`src/rtl/uart_pkg.sv`:
```
// Shared definitions for the Dataflow serial link (receiver and transmitter).
package uart_pkg;

  // Receiver frame states, in the order a frame is received.
  typedef enum logic [2:0] {
    IDLE,
    START,
    DATA,
    PARITY,
    STOP
  } rx_state_t;

  // Encoding of the parity_type_even_odd input. The transmitter uses the same encoding.
  localparam logic PARITY_EVEN = 1'b0;
  localparam logic PARITY_ODD  = 1'b1;

endpackage : uart_pkg

```
`src/rtl/uart_bit_timer.sv`:
```
// Bit-phase counter for the serial receiver.
// Produces the mid-bit sample strobe and the end-of-bit wrap strobe.
module uart_bit_timer #(
  parameter int CLKS_PER_BIT = 1
) (
  input  logic clk,
  input  logic rst_n,
  input  logic restart,
  input  logic run,
  output logic sample_stb,
  output logic wrap_stb
);

  localparam int PW = (CLKS_PER_BIT > 1) ? $clog2(CLKS_PER_BIT) : 1;
  localparam logic [PW-1:0] MID_PH   = PW'(CLKS_PER_BIT / 2);
  localparam logic [PW-1:0] LAST_PH  = PW'(CLKS_PER_BIT - 1);
  // The start-detect edge is already phase 0 of the start bit, so the edge after it is phase 1.
  localparam logic [PW-1:0] FIRST_PH = (CLKS_PER_BIT > 1) ? PW'(1) : PW'(0);

  logic [PW-1:0] phase_reg;

  // Phase advances once per clock while a frame is in progress and wraps at the end of each bit.
  always_ff @(posedge clk or negedge rst_n) begin
    if (!rst_n) begin
      phase_reg <= '0;
    end else if (restart) begin
      phase_reg <= FIRST_PH;
    end else if (run) begin
      phase_reg <= (phase_reg == LAST_PH) ? '0 : phase_reg + PW'(1);
    end
  end

  assign sample_stb = run && (phase_reg == MID_PH);
  assign wrap_stb   = run && (phase_reg == LAST_PH);

endmodule : uart_bit_timer

```
`src/rtl/dataflow_rx.sv`:
```
// Serial receiver for the Dataflow_Tx line: start, n data bits LSB-first,
// optional parity, stop. Delivers the word with a one-cycle valid strobe.
module dataflow_rx
  import uart_pkg::*;
#(
  parameter int n            = 8,
  parameter int CLKS_PER_BIT = 1
) (
  input  logic         clk,
  input  logic         rst_n,
  input  logic         Rx,
  input  logic         parity_check,
  input  logic         parity_type_even_odd,
  output logic [n-1:0] D_out,
  output logic         valid,
  output logic         parity_error,
  output logic         frame_error,
  output logic         busy
);

  localparam int IDX_W = (n > 1) ? $clog2(n) : 1;
  localparam logic [IDX_W-1:0] IDX_LAST = IDX_W'(n - 1);
  // With one clock per bit the detect edge doubles as the start-bit confirmation.
  localparam bit ONE_CLK = (CLKS_PER_BIT == 1);

  rx_state_t      state_reg;
  logic [IDX_W-1:0] idx_reg;
  logic [n-1:0]   shift_reg;
  logic           par_en_reg;
  logic           par_odd_reg;
  logic           perr_reg;
  logic           armed_reg;
  logic [n-1:0]   d_out_reg;
  logic           valid_reg;
  logic           parity_error_reg;
  logic           frame_error_reg;
  logic           busy_reg;

  logic timer_restart;
  logic timer_run;
  logic sample_stb;
  logic wrap_stb;

  assign timer_restart = (state_reg == IDLE) && armed_reg && !Rx;
  assign timer_run     = (state_reg != IDLE);

  uart_bit_timer #(
    .CLKS_PER_BIT(CLKS_PER_BIT)
  ) u_bit_timer (
    .clk       (clk),
    .rst_n     (rst_n),
    .restart   (timer_restart),
    .run       (timer_run),
    .sample_stb(sample_stb),
    .wrap_stb  (wrap_stb)
  );

  // Frame FSM: detection, per-bit sampling, parity evaluation and output update at the stop sample.
  always_ff @(posedge clk or negedge rst_n) begin
    if (!rst_n) begin
      state_reg        <= IDLE;
      idx_reg          <= '0;
      shift_reg        <= '0;
      par_en_reg       <= 1'b0;
      par_odd_reg      <= 1'b0;
      perr_reg         <= 1'b0;
      armed_reg        <= 1'b1;
      d_out_reg        <= '0;
      valid_reg        <= 1'b0;
      parity_error_reg <= 1'b0;
      frame_error_reg  <= 1'b0;
      busy_reg         <= 1'b0;
    end else begin
      valid_reg <= 1'b0;
      case (state_reg)
        IDLE: begin
          if (!armed_reg) begin
            // After a framing error wait for the line to go high before looking for a start.
            if (Rx) armed_reg <= 1'b1;
          end else if (!Rx) begin
            busy_reg    <= 1'b1;
            par_en_reg  <= parity_check;
            par_odd_reg <= parity_type_even_odd;
            perr_reg    <= 1'b0;
            idx_reg     <= '0;
            state_reg   <= ONE_CLK ? DATA : START;
          end
        end
        START: begin
          if (sample_stb && Rx) begin
            // Line was high again at mid-bit: a glitch, not a start bit.
            state_reg <= IDLE;
            busy_reg  <= 1'b0;
          end else if (wrap_stb) begin
            state_reg <= DATA;
          end
        end
        DATA: begin
          if (sample_stb) shift_reg[idx_reg] <= Rx;
          if (wrap_stb) begin
            if (idx_reg == IDX_LAST) begin
              idx_reg   <= '0;
              state_reg <= par_en_reg ? PARITY : STOP;
            end else begin
              idx_reg <= idx_reg + IDX_W'(1);
            end
          end
        end
        PARITY: begin
          if (sample_stb) perr_reg <= (Rx != ((^shift_reg) ^ par_odd_reg));
          if (wrap_stb) state_reg <= STOP;
        end
        STOP: begin
          // Finish at the stop sample so a start bit right after it is not missed.
          if (sample_stb) begin
            d_out_reg        <= shift_reg;
            parity_error_reg <= par_en_reg & perr_reg;
            frame_error_reg  <= ~Rx;
            valid_reg        <= 1'b1;
            busy_reg         <= 1'b0;
            if (!Rx) armed_reg <= 1'b0;
            state_reg        <= IDLE;
          end
        end
        default: begin
          state_reg <= IDLE;
          busy_reg  <= 1'b0;
        end
      endcase
    end
  end

  assign D_out        = d_out_reg;
  assign valid        = valid_reg;
  assign parity_error = parity_error_reg;
  assign frame_error  = frame_error_reg;
  assign busy         = busy_reg;

endmodule : dataflow_rx
```
`config.mk`:
```
export PLATFORM = ihp-sg13g2
export DESIGN_NAME = dataflow_rx
export DESIGN_NICKNAME = d
export VERILOG_FILES = /design/src/rtl/uart_pkg.sv /design/src/rtl/uart_bit_timer.sv /design/src/rtl/dataflow_rx.sv
export SDC_FILE = /design/constraint.sdc
export NUM_CORES = 1
export LEC_CHECK = 0
export BUFFER_PORTS_ARGS = -buffer_cell sg13g2_buf_2
export CAP_MARGIN = 20
export CORE_MARGIN = 30
export CORE_UTILIZATION = 28
export CTS_CLUSTER_SIZE = 7
export DETAILED_ROUTE_END_ITERATION = 8
export PLACE_DENSITY_LB_ADDON = 0.05
export REMOVE_ABC_BUFFERS = 1
export SKIP_CTS_REPAIR_TIMING = 1
export SYNTH_ARGS = -nofsm -noshare
export SYNTH_HDL_FRONTEND = slang
export SYNTH_SLANG_ARGS = --single-unit
```
`constraint.sdc`:
```
create_clock -name clk -period 0.8 [get_ports clk]
set_input_delay 0.24 -clock clk [delete_from_list [all_inputs] [get_ports clk]]
set_output_delay 0.24 -clock clk [all_outputs]
set_load 0.05 [all_outputs]
```
==> run_results.csv <==
group,metric,value,unit
status,outcome,"finished, violations left",
status,violations,"setup timing",
final_layout,n_fill_cell,546,
global_routing,metal4_usage,0,%
power,power.leakage,338,nW
final_layout,insertedDiodeCount,0,
detailed_routing,wl_per_cell,25.6,um
worst_setup_path,cp_max_fo,7,
floorplanning,core,8450,sq um
worst_setup_path,path_cells,"buf_8 > inv_4 > nand3_1 > buf_8 > buf_1 > mux2_1",
timing,worst_pin_slew,176,ps
placed_design,routabilityCongestion,0.478,
worst_setup_path,crit_path_frequent_cell,"buf_8",
clocking,clk_path_buf_depth,2,
floorplanning,die_h,153,um
floorplanning,io_pins,17,
power,max-vdd-ir-drop,25600,uV
timing,postLayoutSetupSlackWorst,-118,ps
global_routing,metal3_usage,4.96,%
synth,yosysWarnings,1,
placed_design,dp_slack,-99.6,ps
clocking,clk_latency,220,ps
global_routing,busiest_layer,"Metal2",
global_routing,grt_overflow_total,0,
floorplanning,tap_cells,0,
clocking,htreeDepth,3,
worst_setup_path,worst_path_largest_cell_delay,200,ps
detailed_routing,routed_via_density,5.43,
timing,drv_fanout,0,
floorplanning,die_w,153,um
global_routing,grt_pass1_wl,7.16,mm
detailed_routing,route.detailed.drc,0,
timing,finalCritPeriodShare,115,%
timing,rsz0062_at_grt,"yes",
synth,syn_area,2440,sq um
synth,synthDistinctLibCells,26,
timing,setup_viol,27,
timing,hold_viol_final,0,
power,design_power_total,6.45,mW
synth,synth_area_leaders,"dfrbpq_1 (60%), mux2_1 (10%), o21ai_1 (5.6%)",
floorplanning,dieArea,23500,sq um
detailed_routing,num_vias,1042,
worst_setup_path,end_kind,"flip-flop",
final_layout,syn2layout_area_growth,37.9,%
clocking,cts_tree,"done",
clocking,clock-root-buffer,"buf_4",
synth,synth_seq_area_share,60.1,%
power,power.density,1910,nW/um^2
clocking,cts_buffers,9,
synth,syn-instance-count,119,
final_layout,drive_gt1_share,36.5,%
detailed_routing,drt_iter0_markers,46,
worst_setup_path,critical-path-top-delay-family,"buffers and inverters",
timing,fmax,1.09,GHz
final_layout,final_cell_mix,"buf_1 (35), dfrbpq_2 (15), dfrbpq_1 (15), o21ai_1 (15), buf_8 (15)",
worst_setup_path,slowest_stage,"dfrbpq_2",
detailed_routing,wl_metal2,2.73,mm
flow_run,maxCapViolations,0,
worst_setup_path,required,900,ps
synth,synth_top_area_share,60.1,%
floorplanning,row_count,24,
detailed_routing,drt-total-wl,4.91,mm
hold_path,hp-class,"input port to flip-flop",
floorplanning,start_util,28.9,%
detailed_routing,metal4_wirelength,15,um
detailed_routing,drt-pass1-iter-count,4,
worst_setup_path,cp_num_buf_inv,4,
global_routing,antenna_found_initial,0,
timing,relSlewSlack,93.0,%
synth,synth_area_per_cell,20.5,sq um
global_routing,grt_use_metal2,6.83,%
placed_design,numPortBuffers,16,
timing,slew_violations,0,
final_layout,layout_commonest_cell,"buf_1",
global_routing,grt.total_usage,2.90,%
synth,ys_ff_latch,30,
worst_setup_path,crit_arrival,1020,ps
synth,synth_top_area_cell,"dfrbpq_1",
placed_design,numPlacedInstances,170,
final_layout,final_cells,192,
timing,period_minus_slack,918,ps
global_routing,grt_max_degree,9,
clocking,clock-sinks,30,
timing,fin_skew,6.84,ps
final_layout,final_nets,197,
timing,fin_hold_ws,204,ps
global_routing,grt_pass1_vias,1089,
worst_setup_path,startpoint_type,"flip-flop",
placed_design,dpl.hpwl,3.60,mm
detailed_routing,postRouteAntennaNets,0,
worst_setup_path,path_class,"flip-flop to flip-flop",
timing,tns,-1920,ps
detailed_routing,wl_metal3,2.17,mm
clocking,clkTransAtPathRegs,40,ps
[worst paths after layout]
kind,start,endpoint,slack (ps),depth (start not counted)
setup / recovery,state_reg[1],D_out[7],-120,6
hold / removal,parity_check,par_en_reg,200,2
setup reg to reg,state_reg[1],D_out[7],-120,6
hold reg to reg,frame_error,frame_error,300,2
max in group asynchronous,rst_n,shift_reg[7],350,3
min in group asynchronous,rst_n,D_out[5],240,1
[where the power goes]
group / switching (mW) / internal [mW]
Combinational: 1.15 / 1.28
Sequential: 0.306 / 2.92
Clock: 0.373 / 0.418
[cells in the mapped netlist, drive strengths merged]
master  instances
a21o            1
a21oi           3
and2            1
and3            1
buf             4
dfrbpq         30
inv             7
mux2           14
nand2          14
nand2b          1
nand3           4
nand3b          2
nand4           1
nor2            7
nor2b           2
nor3            2
o21ai          15
or2             1
xnor2           9
[logic make-up after synthesis]
logic type                count (synthesis)  share of synthesized area (%)
AOI/OAI and AO/OA                        19                           7.20
DFF                                      30                           60.1
xor gates and xnor gates                  9                           5.35
and+or+nand+nor                          36                           13.1
muxes                                    14                           10.4
buffers and inverters                    11                           3.86
[per-stage QoR]
stage / util (%) / cell area, sq um
5_1_grt: 39.9 / 3370
2_1_floorplan: - / 2390
6_report: 39.9 / 3370
3_5_place_dp: 34.1 / 2880
4_1_cts: 35.8 / 3020
3_3_place_gp: 34.1 / 2880
[final cells by class]
type	count	area, sq um	share of cell area (%)
clock buffers	9	131	3.88
inverters	7	50.8	1.51
repair buffers	66	769	22.8
clock inverters	2	10.9	0.323
flip-flops and latches	30	1500	44.4
multi-input cells	78	911	27.0
[per-layer routing]
| metal | vias to the layer above | share of wire (%) |
|---|---|---|
| Metal5 | - | 0 |
| Metal4 | 0 | 0.31 |
| Metal3 | 4 | 44 |
| Metal2 | 468 | 56 |
| Metal1 | 570 | - |
Power figures use the tool's default switching activity.
